==> src/rtl/load_store_unit.sv <==
// rtl/load_store_unit.sv - RV64 load/store unit: one access at a time over a req/ack memory port.
// Stores are lane-shifted with byte strobes; loads are aligned and sign/zero-extended.
module load_store_unit #(
    parameter int REG_WIDTH = 64
) (
    input  logic                 clk,
    input  logic                 rst,
    input  logic                 req_valid,
    output logic                 req_ready,
    input  logic                 req_we,
    input  logic [2:0]           req_funct3,
    input  logic [REG_WIDTH-1:0] req_addr,
    input  logic [REG_WIDTH-1:0] req_wdata,
    output logic                 mem_req,
    output logic                 mem_we,
    output logic [REG_WIDTH-1:0] mem_addr,
    output logic [REG_WIDTH-1:0] mem_wdata,
    output logic [7:0]           mem_wstrb,
    input  logic                 mem_ack,
    input  logic [REG_WIDTH-1:0] mem_rdata,
    output logic                 resp_valid,
    output logic [REG_WIDTH-1:0] resp_data,
    output logic                 resp_err
);
    typedef enum logic [1:0] {S_IDLE, S_MEM, S_RESP} state_t;

    state_t                 state_q, state_d;
    logic                   we_q, we_d;
    logic [2:0]             funct3_q, funct3_d;
    logic [2:0]             offset_q, offset_d;
    logic                   mem_we_q, mem_we_d;
    logic [REG_WIDTH-1:0]   mem_addr_q, mem_addr_d;
    logic [REG_WIDTH-1:0]   mem_wdata_q, mem_wdata_d;
    logic [7:0]             mem_wstrb_q, mem_wstrb_d;
    logic [REG_WIDTH-1:0]   resp_data_q, resp_data_d;
    logic                   resp_err_q, resp_err_d;

    logic [2:0]             align_mask;
    logic [7:0]             byte_mask;
    logic                   legal;
    logic [REG_WIDTH-1:0]   raw;
    logic [REG_WIDTH-1:0]   load_ext;

    always_comb begin
        case (req_funct3[1:0])
            2'd0:    begin align_mask = 3'b000; byte_mask = 8'h01; end
            2'd1:    begin align_mask = 3'b001; byte_mask = 8'h03; end
            2'd2:    begin align_mask = 3'b011; byte_mask = 8'h0F; end
            default: begin align_mask = 3'b111; byte_mask = 8'hFF; end
        endcase
        legal = (req_funct3 != 3'b111) && !(req_we && req_funct3[2])
              && ((req_addr[2:0] & align_mask) == 3'b000);
    end

    // Load data is shifted down by the captured byte offset, then extended by size.
    always_comb begin
        raw = mem_rdata >> {offset_q, 3'b000};
        case (funct3_q)
            3'b000:  load_ext = {{(REG_WIDTH-8){raw[7]}}, raw[7:0]};
            3'b001:  load_ext = {{(REG_WIDTH-16){raw[15]}}, raw[15:0]};
            3'b010:  load_ext = {{(REG_WIDTH-32){raw[31]}}, raw[31:0]};
            3'b100:  load_ext = {{(REG_WIDTH-8){1'b0}}, raw[7:0]};
            3'b101:  load_ext = {{(REG_WIDTH-16){1'b0}}, raw[15:0]};
            3'b110:  load_ext = {{(REG_WIDTH-32){1'b0}}, raw[31:0]};
            default: load_ext = raw;
        endcase
    end

    always_comb begin
        state_d     = state_q;
        we_d        = we_q;
        funct3_d    = funct3_q;
        offset_d    = offset_q;
        mem_we_d    = mem_we_q;
        mem_addr_d  = mem_addr_q;
        mem_wdata_d = mem_wdata_q;
        mem_wstrb_d = mem_wstrb_q;
        resp_data_d = resp_data_q;
        resp_err_d  = resp_err_q;
        case (state_q)
            S_IDLE: begin
                if (req_valid) begin
                    we_d        = req_we;
                    funct3_d    = req_funct3;
                    offset_d    = req_addr[2:0];
                    mem_we_d    = req_we;
                    mem_addr_d  = {req_addr[REG_WIDTH-1:3], 3'b000};
                    mem_wdata_d = req_we ? (req_wdata << {req_addr[2:0], 3'b000}) : '0;
                    mem_wstrb_d = req_we ? (byte_mask << req_addr[2:0]) : 8'h00;
                    if (legal) begin
                        state_d = S_MEM;
                    end else begin
                        state_d     = S_RESP;
                        resp_err_d  = 1'b1;
                        resp_data_d = '0;
                    end
                end
            end
            S_MEM: begin
                if (mem_ack) begin
                    state_d     = S_RESP;
                    resp_err_d  = 1'b0;
                    resp_data_d = we_q ? '0 : load_ext;
                end
            end
            default: state_d = S_IDLE;
        endcase
    end

    always_ff @(posedge clk) begin
        if (rst) begin
            state_q     <= S_IDLE;
            we_q        <= 1'b0;
            funct3_q    <= 3'b000;
            offset_q    <= 3'b000;
            mem_we_q    <= 1'b0;
            mem_addr_q  <= '0;
            mem_wdata_q <= '0;
            mem_wstrb_q <= 8'h00;
            resp_data_q <= '0;
            resp_err_q  <= 1'b0;
        end else begin
            state_q     <= state_d;
            we_q        <= we_d;
            funct3_q    <= funct3_d;
            offset_q    <= offset_d;
            mem_we_q    <= mem_we_d;
            mem_addr_q  <= mem_addr_d;
            mem_wdata_q <= mem_wdata_d;
            mem_wstrb_q <= mem_wstrb_d;
            resp_data_q <= resp_data_d;
            resp_err_q  <= resp_err_d;
        end
    end

    assign req_ready  = (state_q == S_IDLE);
    assign mem_req    = (state_q == S_MEM);
    assign resp_valid = (state_q == S_RESP);
    assign mem_we     = mem_we_q;
    assign mem_addr   = mem_addr_q;
    assign mem_wdata  = mem_wdata_q;
    assign mem_wstrb  = mem_wstrb_q;
    assign resp_data  = resp_data_q;
    assign resp_err   = resp_err_q;
endmodule

==> config.mk <==
export PLATFORM = asap7
export DESIGN_NAME = load_store_unit
export DESIGN_NICKNAME = d
export VERILOG_FILES = /design/src/rtl/load_store_unit.sv
export SDC_FILE = /design/constraint.sdc
export NUM_CORES = 1
export LEC_CHECK = 0
export CAP_MARGIN = 15
export CELL_PAD_IN_SITES_DETAIL_PLACEMENT = 1
export CELL_PAD_IN_SITES_GLOBAL_PLACEMENT = 1
export CORE_MARGIN = 1
export CORE_UTILIZATION = 52
export CORNER = TC
export DETAILED_ROUTE_END_ITERATION = 6
export DONT_BUFFER_PORTS = 1
export PLACE_DENSITY_LB_ADDON = 0.1
export SLEW_MARGIN = 40
export SYNTH_ARGS = -nofsm -noshare
export SYNTH_HDL_FRONTEND = slang
export SYNTH_SLANG_ARGS = --single-unit
==> constraint.sdc <==
# times in ps, capacitances in fF
create_clock -name clk -period 540 [get_ports clk]
set_input_delay 81 -clock clk [delete_from_list [all_inputs] [get_ports clk]]
set_output_delay 81 -clock clk [all_outputs]
set_load 0.5 [all_outputs]
After elaboration in Yosys (flattened, before gate mapping)
Index checks and enable logic that the tools add are counted.
- eq/ne operators: 13
- shifts and indexed selects: 3
- bitwise operators: 1
- reductions and logical operators: 12
- muxes and demuxes: 18
- operators with widths (operator ; number):
    $pmux W64 S6 ; 1
    $mux W64 ; 5
    $pmux W64 S2 ; 1
    $shl A64 B6 Y64 ; 1
    $shr A64 B6 Y64 ; 1
    $pmux W8 S3 ; 1
    $eq A3 B3 Y1 const B ; 3
    $pmux W3 S3 ; 1
    $mux W8 ; 1
    $shl A8 B3 Y8 ; 1
    $logic_not A3 Y1 ; 2
    $mux W2 ; 3
    $eq A2 B1 Y1 const B ; 2
    $eq A2 B2 Y1 const B ; 2
    $logic_not A2 Y1 ; 2
    $ne A2 B2 Y1 const B ; 2
    $pmux W2 S2 ; 1
    $reduce_and A2 Y1 ; 2
    $reduce_and A4 Y1 ; 1
    $and A3 B3 Y3 ; 1
    $eq A3 B1 Y1 const B ; 1
    $eq A3 B2 Y1 const B ; 1
    $logic_and A1 B1 Y1 ; 3
    $mux W1 ; 3
    other kinds (5) ; 5
- input bits: 200
- register bits: 207
- output and inout bits: 205
- word-level logic and storage cells: 56

Logic depth before layout (Yosys ltp)
Gate-level depths: netlist of the first run.
- depth after elaboration: 8
- gate-level depth with buffers: 9

Worst setup path after synthesis of the first run
No wires, ideal clock.
- path type: input to register
- start point: input port req_funct3[0]
- end point: register resp_data_q[20] (netlist: resp_data[20])
- cell stages on the path: 9
- arrival: 294.7 ps
- library setup time: 20.1 ps
- path buffers: 3
- path slack: 225.2 ps
- cell sequence: BUFx3 -> AND2x2 -> OAI21x1 -> AND4x1 -> AOI21x1 -> OR2x2 -> BUFx3 -> BUFx3 -> OAI22x1
- longest elaborated chain between the ends: 7
- ends and longest elaborated chain (element ; RTL line ; RTL):
    from (decl) ; 11 ; input logic [2:0] req_funct3,
    $eq A2 B2 Y1 (tied with other cells) ; 45 ; case (req_funct3[1:0])
    $pmux W3 S3 ; 45 ;
    $and A3 B3 Y3 ; 52 ; && ((req_addr[2:0] & align_mask) == 3'b000);
    $logic_not A3 Y1 ; 52 ;
    $logic_and A1 B1 Y1 (*) ; 52 ;
    $ne A2 B2 Y1 (no source line) (*) ; n/a ;
    $reduce_and A4 Y1 (no source line) (*) ; n/a ;
    to (signal assigned) ; 131 ; resp_data_q <= resp_data_d;
    to (decl) ; 35 ; logic [REG_WIDTH-1:0] resp_data_q, resp_data_d;
Every way passes the cells marked *; elsewhere a longest branch is shown, timed or not.
A chain may end at the register's enable or synchronous reset.

Worst setup path in the final report of the first run
- start point: register offset_q[1]
- end point: register resp_data_q[24] (netlist: resp_data[24])
- longest elaborated chain between the ends: 5
- ends and longest elaborated chain (element ; RTL line ; RTL):
    from (decl) ; 30 ; logic [2:0] offset_q, offset_d;
    from (signal assigned) ; 126 ; offset_q <= offset_d;
    $shr A64 B6 Y64 ; 57 ; raw = mem_rdata >> {offset_q, 3'b000};
    $pmux W64 S6 ; 58 ; case (funct3_q)
    $mux W64 ; 103 ; resp_data_d = we_q ? '0 : load_ext;
    $mux W64 ; 100 ; if (mem_ack) begin
    $pmux W64 S2 ; 80 ; case (state_q)
Every way passes these cells. The select of a mux whose other input is x is not followed.

==> results of run 1 <==
-- per-stage QoR --
step	cells	instance area (sq um)	util (%)	total power [mW]	hold WS (ps)
2_1_floorplan	1604	186	-	0.797	50.2
3_3_place_gp	1614	181	51.5	0.809	51.9
3_5_place_dp	1616	181	51.6	0.812	52.3
4_1_cts	1672	189	53.9	1.21	0.377
5_1_grt	1681	191	54.4	1.24	1.70
6_report	1681	191	54.4	1.21	7.92
-- worst max-delay path: stages, from the launching register on --
cell and delay (ps):
DFFHQNx3 90, INVx4 38, AO21x2 35, AOI221x1 24
OR5x1 57, BUFx6f 32, OA211x2 61, OAI22x1 15
-- timing repair --
action / in CTS / in global routing
setup endpoints to repair: 0 / 0
endpoints found under the hold margin: 28 / 4
hold buffers: 11 / 4
-- where the power goes --
part	leakage, nW	internal (mW)	total [mW]	switching [mW]
Clock	9.04	0.230	0.399	0.170
Sequential	46.1	0.488	0.501	0.0129
Combinational	110	0.147	0.309	0.161
Total	165	0.865	1.21	0.344
-- cell usage after synthesis --
cell        n  area share (%)
INVx4       1           0.047
AO22x1     40             2.8
AND4x1     34             1.9
AOI211x1    5            0.47
OAI21x1    13            0.82
INVx1     274             6.5
OR2x2      85             4.0
AOI21x1    36             2.3
TIELOx1     1           0.024
BUFx2     127             5.0
AOI221x1    8            0.88
OA22x2      1           0.079
OAI22x1    77             6.0
BUFx4f      2            0.13
NAND2x1   103             4.9
NOR2x1     28             1.3
OR5x1       1           0.063
AND3x1     11            0.52
DFFHQNx1  207              33
AO21x1     86             4.1
AO21x2      1           0.055
AOI22x1    12            0.94
AO211x2     1            0.13
AND2x2    121             5.7
BUFx6f      1           0.079
OA211x2   194              12
INVx2       1           0.031
OR4x1       3            0.16
BUFx3      18            0.85
AO32x1      8            0.50
OA21x2     48             2.6
OR3x1      54             2.5
-- registers in the layout (all words and copies together), names as in the netlist --
signal,flops
mem_wdata,64
resp_data,64
mem_addr,61
mem_wstrb,8
funct3_q,3
offset_q,3
state_q,2
mem_we,1
resp_err,1
-- worst paths after layout --
check	startpoint	end	slack (ps)
worst max-delay path	offset_q[1]	resp_data[24]	141
worst min-delay path	req_wdata[1]	mem_wdata[33]	8
worst max register to register	offset_q[1]	resp_data[24]	141
worst min register to register	resp_data[18]	resp_data[18]	52
-- layer usage --
layer / routed length [um] / vias to the layer above / share of wire, %
M2: 1650 / 7597 / 31
M6: 0 / 0 / 0
M1: - / 5276 / -
M7: 0 / - / 0
M5: 453 / 6 / 8.6
M4: 630 / 342 / 12
M3: 2510 / 933 / 48
-- cell families after synthesis --
| logic type | synth area share [%] |
|---|---|
| DFF | 32.5 |
| other | 0.0236 |
| and+or+nand+nor | 21.0 |
| buffers and inverters | 12.6 |
| AOI/OAI and AO/OA | 33.9 |
-- final cells by class --
cell class | instances | area, sq um
fill | 2528 | 160
multi-input combinational | 970 | 102
clock inverter | 3 | 0.467
clock buffer | 42 | 6.53
sequential | 207 | 60.4
tap | 138 | 4.02
tie | 3 | 0.131
timing repair buffer | 42 | 5.31
inverter | 276 | 12.2
==> metrics.txt, run 1 <==
status=finished clean; Hold Crit Class=input pin to flip-flop; clock-pin transition on the worst setup and hold timing paths=15 ps; nets=1727; Final Hold Viols=0; RD Place Congestion=0.612; Peak supply drop=0.00183 V; leakage power=165 nW; Crit. End Element=flip-flop; Area Growth Syn to Fin=2.84%; CP max FO=48; vias in the first global route=13300; Die H=20.9 um; die width=20.9 um; final period utilization=73.9%; CTS Sinks=207; WHS Path Cells=3; initial core utilization=52.9%; fraction of layout cells with a size suffix above 1=35.2%; Worst slew margin=47.9%; cells resized by post-CTS repair=0; M4 Use GR=6.99%; sequential fraction of the synthesis area=32.5%; Antenna Nets Post-Route=0; total CTS buffers=27; Netlist cell types=32; Post-route DRC=0; RSZ-0062 raised after global routing=no; die area=437 sq um; core area=351 sq um; fin worst setup slack=141 ps; Fin Setup TNS=0 ps; Post-Place Setup Slack=167 ps; HPWL reported at the end of detailed placement=3.87 mm; Routed WL per cell=3.12 um; Post-CTS Setup Bufs=0; syn avg cell area=0.116 sq um; Setup Viol. Count Final=0; R2R cell count=7; DR iter-0 viols=361; # IOs=405; Total GRT Usage=13.7%; CTS tree=built; Slew @ Worst Pin=167 ps; Crit Path Class=flip-flop to flip-flop; row cnt=69; skew final=6.11 ps; Cell Pwr Density=6330 mW/mm^2; number of H-tree levels=1; final wirelength=5.24 mm; WP data arrival=475 ps; largest net degree at the start of global routing=107; Post-Syn Instances=1602; Most Used Layer, Global Route=M3; first-pass GRT wire length=7.56 mm; Antenna Diode Count=0; Seq cells post-synth=207; clock root buffer=BUFx4; synth warn=1; M3 Resource Use GR=28.5%; port bufs=0; Overflow after GRT=0; max_cap viols=0; min Tclk post-route=399 ps; M2 global-route usage=25.6%; Syn Std Cell Area=186 sq um; Final Max Tran Viols=0; Vias per Instance=8.42; commonest non-fill, non-tap cell in the layout=INVx1; total number of vias=14200; Clock Latency Late Sink=98 ps; startpoint types=flip-flop; Critical Path RT=616 ps; Max Buffers Root-to-Sink=3; commonest cells after routing, fill and taps aside=INVx1 (273), DFFHQNx1 (205), OA211x2 (194); Peak Freq=2510 MHz; DR pass1 iterations=4
(Power assumes the default switching activity.)
==> run 2: changes to the inputs <==
- CORE_UTILIZATION: 52 -> 48
- clock period: 540 -> 370 ps (I/O delays scaled with it)
==> run 2 against run 1 <==
Compared with the run above:
- the run now ends with setup timing unresolved
- largest cell class unchanged
- critical path depth grew 1
- critical endpoint is now resp_data[16]
- largest power group unchanged
- combinational power grew 55%
- power rose by 48%
- non-clock buffer count grew 122
- clock skew grew 0.99 ps
==> metrics.txt, run 2 (synthesis gave the netlist of run 1 again) <==
final wirelength=5.68 mm (was 5.24 mm); R2R cell count=8 (was 7); failing checks=setup timing; clock root buffer=BUFx4 (unchanged); M4 wire len=600 um (was 630 um); Fin Setup TNS=-18.2 ps (was 0 ps); initial core utilization=48.7% (was 52.9%); startpoint types=flip-flop (unchanged); core area=381 sq um (was 351 sq um); Final Hold Viols=0 (unchanged); row cnt=72 (was 69); fin cells=1809 (was 1681); Antenna Nets Post-Route=0 (unchanged); largest net degree at the start of global routing=86 (was 107); HPWL reported at the end of detailed placement=4.06 mm (was 3.87 mm); status=complete, but fails checks (was finished clean); Clock Latency Late Sink=98 ps (about the same); die area=470 sq um (was 437 sq um); worst r2r src=offset_q[0] (was offset_q[1]); total CTS buffers=27 (unchanged); Total GRT Usage=14.0% (was 13.7%); Die H=21.7 um (was 20.9 um); skew final=7.10 ps (was 6.11 ps); fraction of layout cells with a size suffix above 1=39.9% (was 35.2%); R2R Setup Slk=-2 ps (was 141 ps); leakage power=174 nW (was 165 nW); wire length on M2=1.94 mm (was 1.65 mm); fin worst setup slack=-2.35 ps (was 141 ps); DR pass1 iterations=4 (unchanged); Overflow after GRT=0 (unchanged); Vias per Instance=8.21 (was 8.42); Final Max Tran Viols=0 (unchanged); placed insts=1637 (was 1616); nets=1849 (was 1727); Slew @ Worst Pin=159 ps (was 167 ps); commonest cells after routing, fill and taps aside=INVx1 (273), DFFHQNx1 (205), OA211x2 (194) (unchanged); WHS Path Cells=2 (was 3); first-pass GRT wire length=8.31 mm (was 7.56 mm); final period utilization=101% (was 73.9%); Hold Crit Class=input pin to flip-flop (unchanged); WL M3=2.73 mm (was 2.51 mm); port bufs=0 (unchanged); CTS tree=built (unchanged); die width=21.7 um (was 20.9 um); Peak Freq=2690 MHz (was 2510 MHz); max_cap viols=0 (unchanged); vias in the first global route=14100 (was 13300); Post-route DRC=0 (unchanged); total number of vias=14900 (was 14200); WP data arrival=448 ps (was 475 ps); RD Place Congestion=0.592 (was 0.612); Setup Viol. Count Final=11 (was 0); Area Growth Syn to Fin=7.35% (was 2.84%); min Tclk post-route=372 ps (was 399 ps); CTS Sinks=207 (unchanged); Peak supply drop=0.00255 V (was 0.00183 V); hold_sp=rst (was req_wdata[1]); Crit. End Element=flip-flop (unchanged); Routed WL per cell=3.14 um (was 3.12 um); clock-pin transition on the worst setup and hold timing paths=16 ps (was 15 ps); Critical Path RT=446 ps (was 616 ps); worst hold margin=4.57 ps (was 7.92 ps); CP max FO=44 (was 48); Max Buffers Root-to-Sink=3 (unchanged); Crit Path Class=flip-flop to flip-flop (unchanged); RSZ-0062 raised after global routing=no (unchanged); worst r2r dst=resp_data[16] (was resp_data[24]); Cell Pwr Density=8960 mW/mm^2 (was 6330 mW/mm^2); Worst slew margin=50.2% (was 47.9%); commonest non-fill, non-tap cell in the layout=INVx1 (unchanged); Min-Delay Endpoint=mem_wdata[61] (was mem_wdata[33]); # IOs=405 (unchanged); number of H-tree levels=1 (unchanged); DR iter-0 viols=423 (was 361); Antenna Diode Count=0 (unchanged)
-- run 2: power breakdown --
group	total [mW]	internal (mW)	leakage, nW	switching (mW)
clock network	0.579	0.331	8.95	0.248
logic	0.479	0.229	119	0.250
registers	0.728	0.712	46.1	0.0160
-- run 2: metrics by stage --
stage | worst slack [ps] | power (mW) | util (%) | cell area (sq um)
2_1_floorplan | 68.6 | 1.16 | - | 186
6_report | -2.35 | 1.79 | 52.3 | 199
4_1_cts | 12.1 | 1.79 | 52.1 | 198
3_3_place_gp | 25.0 | 1.19 | 48.0 | 183
5_1_grt | 1.51 | 1.84 | 52.3 | 199
3_5_place_dp | 22.0 | 1.19 | 48.0 | 183
-- run 2: what timing repair did --
action | in CTS | in global routing
gates resized for setup | 0 | 3
hold buffers | 120 | 5
setup buffers | 0 | 0
endpoints found under the hold margin | 137 | 6
endpoints found under the setup margin | 0 | 11
-- run 2: critical path, stage by stage, from the launching register on --
cell and delay (ps):
DFFHQNx2 64, BUFx10 36, AND2x2 25, AOI21x1 11, AO32x1 36, OR5x1 54
BUFx10 34, OA211x2 56, OAI22x1 15
-- run 2: final cells by class --
cell class | instances | area [sq um]
flip-flops and latches | 207 | 60.4
repair buffers | 164 | 13.7
tie cells | 3 | 0.131
well taps | 144 | 4.20
inverters | 276 | 12.2
multi-input cells | 970 | 102
clock buffers | 41 | 6.46
clock inverters | 4 | 0.292
fillers | 2746 | 182
-- run 2: worst max path at each step --
stage | startpoint | end | slack, ps
6_report | offset_q[0] | resp_data[16] | -2
5_1_grt | offset_q[1] | resp_data[62] | 2
4_1_cts | offset_q[0] | resp_data[24] | 12
3_5_place_dp | offset_q[0] | resp_data[24] | 22
3_3_place_gp | offset_q[0] | resp_data[20] | 25
2_1_floorplan | offset_q[0] | resp_data[24] | 69
-- run 2: per-layer routing --
metal	part of all wire, %	track usage [%]
M2	34	27.4
M3	48	28.9
M4	11	6.16
M5	7.1	5.69
M6	0.088	0.0790
M7	0	0
==> run 3: changes to the inputs <==
- CORE_MARGIN: 1 -> 0.5
==> run 3 against run 2 <==
Compared with the run above:
- the flow still finishes with violations (setup timing)
- largest power group unchanged
- die area shrank 9.0%
- largest cell class unchanged
- utilization up 0.47 points
- sequential power barely moved
==> metrics.txt, run 3 (synthesis gave the netlist of run 1 again) <==
Crit Path Class=flip-flop to flip-flop (unchanged); core area=381 sq um (unchanged); worst hold margin=4.54 ps (was 4.57 ps); HPWL reported at the end of detailed placement=3.79 mm (was 4.06 mm); startpoint types=flip-flop (unchanged); Clock Latency Late Sink=102 ps (was 98 ps); commonest cells after routing, fill and taps aside=INVx1 (272), DFFHQNx1 (205), OA211x2 (194) (was INVx1 (273), DFFHQNx1 (205), OA211x2 (194)); final core occ=52.8% (was 52.3%); M4 wire len=601 um (was 600 um); Vias per Instance=8.18 (was 8.21); first-pass GRT wire length=7.99 mm (was 8.31 mm); DR pass1 iterations=4 (unchanged); skew final=7.48 ps (was 7.10 ps); Routed WL per cell=2.98 um (was 3.14 um); failing checks=setup timing (unchanged); Die H=20.7 um (was 21.7 um); Critical Path RT=459 ps (was 446 ps); Crit. End Element=flip-flop (unchanged); Hold Crit Class=input pin to flip-flop (unchanged); Slew @ Worst Pin=191 ps (was 159 ps); Total GRT Usage=14.7% (was 14.0%); status=complete, but fails checks (unchanged); max_cap viols=0 (unchanged); Post-route DRC=0 (unchanged); total number of vias=15000 (was 14900); Cell Pwr Density=9160 mW/mm^2 (was 8960 mW/mm^2); port bufs=0 (unchanged); clock root buffer=BUFx4 (unchanged); Fin Setup TNS=-6.51 ps (was -18.2 ps); Peak Freq=2660 MHz (was 2690 MHz); final wirelength=5.45 mm (was 5.68 mm); fraction of layout cells with a size suffix above 1=40.8% (was 39.9%); largest net degree at the start of global routing=107 (was 86); die width=20.7 um (was 21.7 um); vias in the first global route=14000 (was 14100); Antenna Diode Count=0 (unchanged); Overflow after GRT=0 (unchanged); Layout fillers=2745 (was 2746); clock-pin transition on the worst setup and hold timing paths=15 ps (was 16 ps); die area=427 sq um (was 470 sq um); fin worst setup slack=-6.51 ps (was -2.35 ps); CTS Sinks=207 (unchanged); wire length on M2=1.82 mm (was 1.94 mm); RSZ-0062 raised after global routing=no (unchanged); # IOs=405 (unchanged); WP data arrival=466 ps (was 448 ps); row cnt=72 (unchanged); initial core utilization=48.7% (unchanged); Area Growth Syn to Fin=8.32% (was 7.35%); RD Place Congestion=0.603 (was 0.592); number of H-tree levels=1 (unchanged); nets=1866 (was 1849); leakage power=176 nW (was 174 nW); Final Max Tran Viols=0 (unchanged); DR iter-0 viols=351 (was 423); Max Buffers Root-to-Sink=3 (unchanged); min Tclk post-route=377 ps (was 372 ps); CTS tree=built (unchanged); Post-CTS Setup Bufs=0 (unchanged); Final Hold Viols=0 (unchanged); Peak supply drop=0.00291 V (was 0.00255 V); Setup Viol. Count Final=1 (was 11); CP max FO=106 (was 44); commonest non-fill, non-tap cell in the layout=INVx1 (unchanged); overall power=1.84 mW (was 1.79 mW); total CTS buffers=27 (unchanged); Worst slew margin=40.3% (was 50.2%); WL M3=2.61 mm (was 2.73 mm); Antenna Nets Post-Route=0 (unchanged); final period utilization=102% (was 101%)
-- run 3: cell count changes in the layout (fill, tap and decap cells not counted), moves of 2 or more --
cell    delta
BUFx10     +2
BUFx6f     -4
INVx3      -3
BUFx4f     +3
BUFx2     +20
-- run 3: power breakdown --
group	internal, mW	switching (mW)	total [mW]
clock network	0.375	0.258	0.633
logic	0.229	0.250	0.480
registers	0.712	0.0171	0.729
-- run 3: final timing paths --
kind	from	endpoint	slack [ps]	cells after the start
max reg2reg	offset_q[1]	resp_data[40]	-7	7
min	req_wdata[50]	mem_wdata[58]	5	4
max	offset_q[1]	resp_data[40]	-7	7
min reg2reg	resp_data[12]	resp_data[12]	52	1
-- run 3: worst max-delay path: stages (launching register included) --
cell      delay (ps)
DFFHQNx3          92
BUFx24            43
AND2x2            56
AO21x1            26
AO22x1            32
NAND2x1           13
AND4x1            38
OAI22x1           14
-- run 3: stage by stage --
step	setup slack [ps]	area, sq um	cells
after floorplan	68.6	186	1604
after global placement	42.4	183	1635
after detailed placement	40.0	183	1635
after CTS	32.5	200	1810
after global routing	14.7	201	1829
final	-6.51	201	1829
-- run 3: final cells by class --
class	count	area (sq um)	share of cell area, %
Tie cell	3	0.131	0.0652
Tap cell	144	4.20	2.09
Multi-Input combinational cell	970	102	50.7
Sequential cell	207	60.4	30.0
Inverter	276	12.2	6.05
Timing Repair Buffer	181	14.7	7.31
Clock buffer	46	7.35	3.65
Clock inverter	2	0.190	0.0942
-- run 3: repair_timing --
action                                  CTS  global route
endpoints found under the setup margin    0             3
gates resized for setup                   0             1
hold endpoints to repair                140            18
hold buffers                            127            19
-- run 3: layer usage --
layer	global-route usage, %	up-vias	share of wire, %
M5	6.34	6	7.5
M1	-	5557	-
M4	5.92	337	11
M2	29.8	8085	33
M3	30.1	971	48
M6	0	2	0
M7	0	-	0
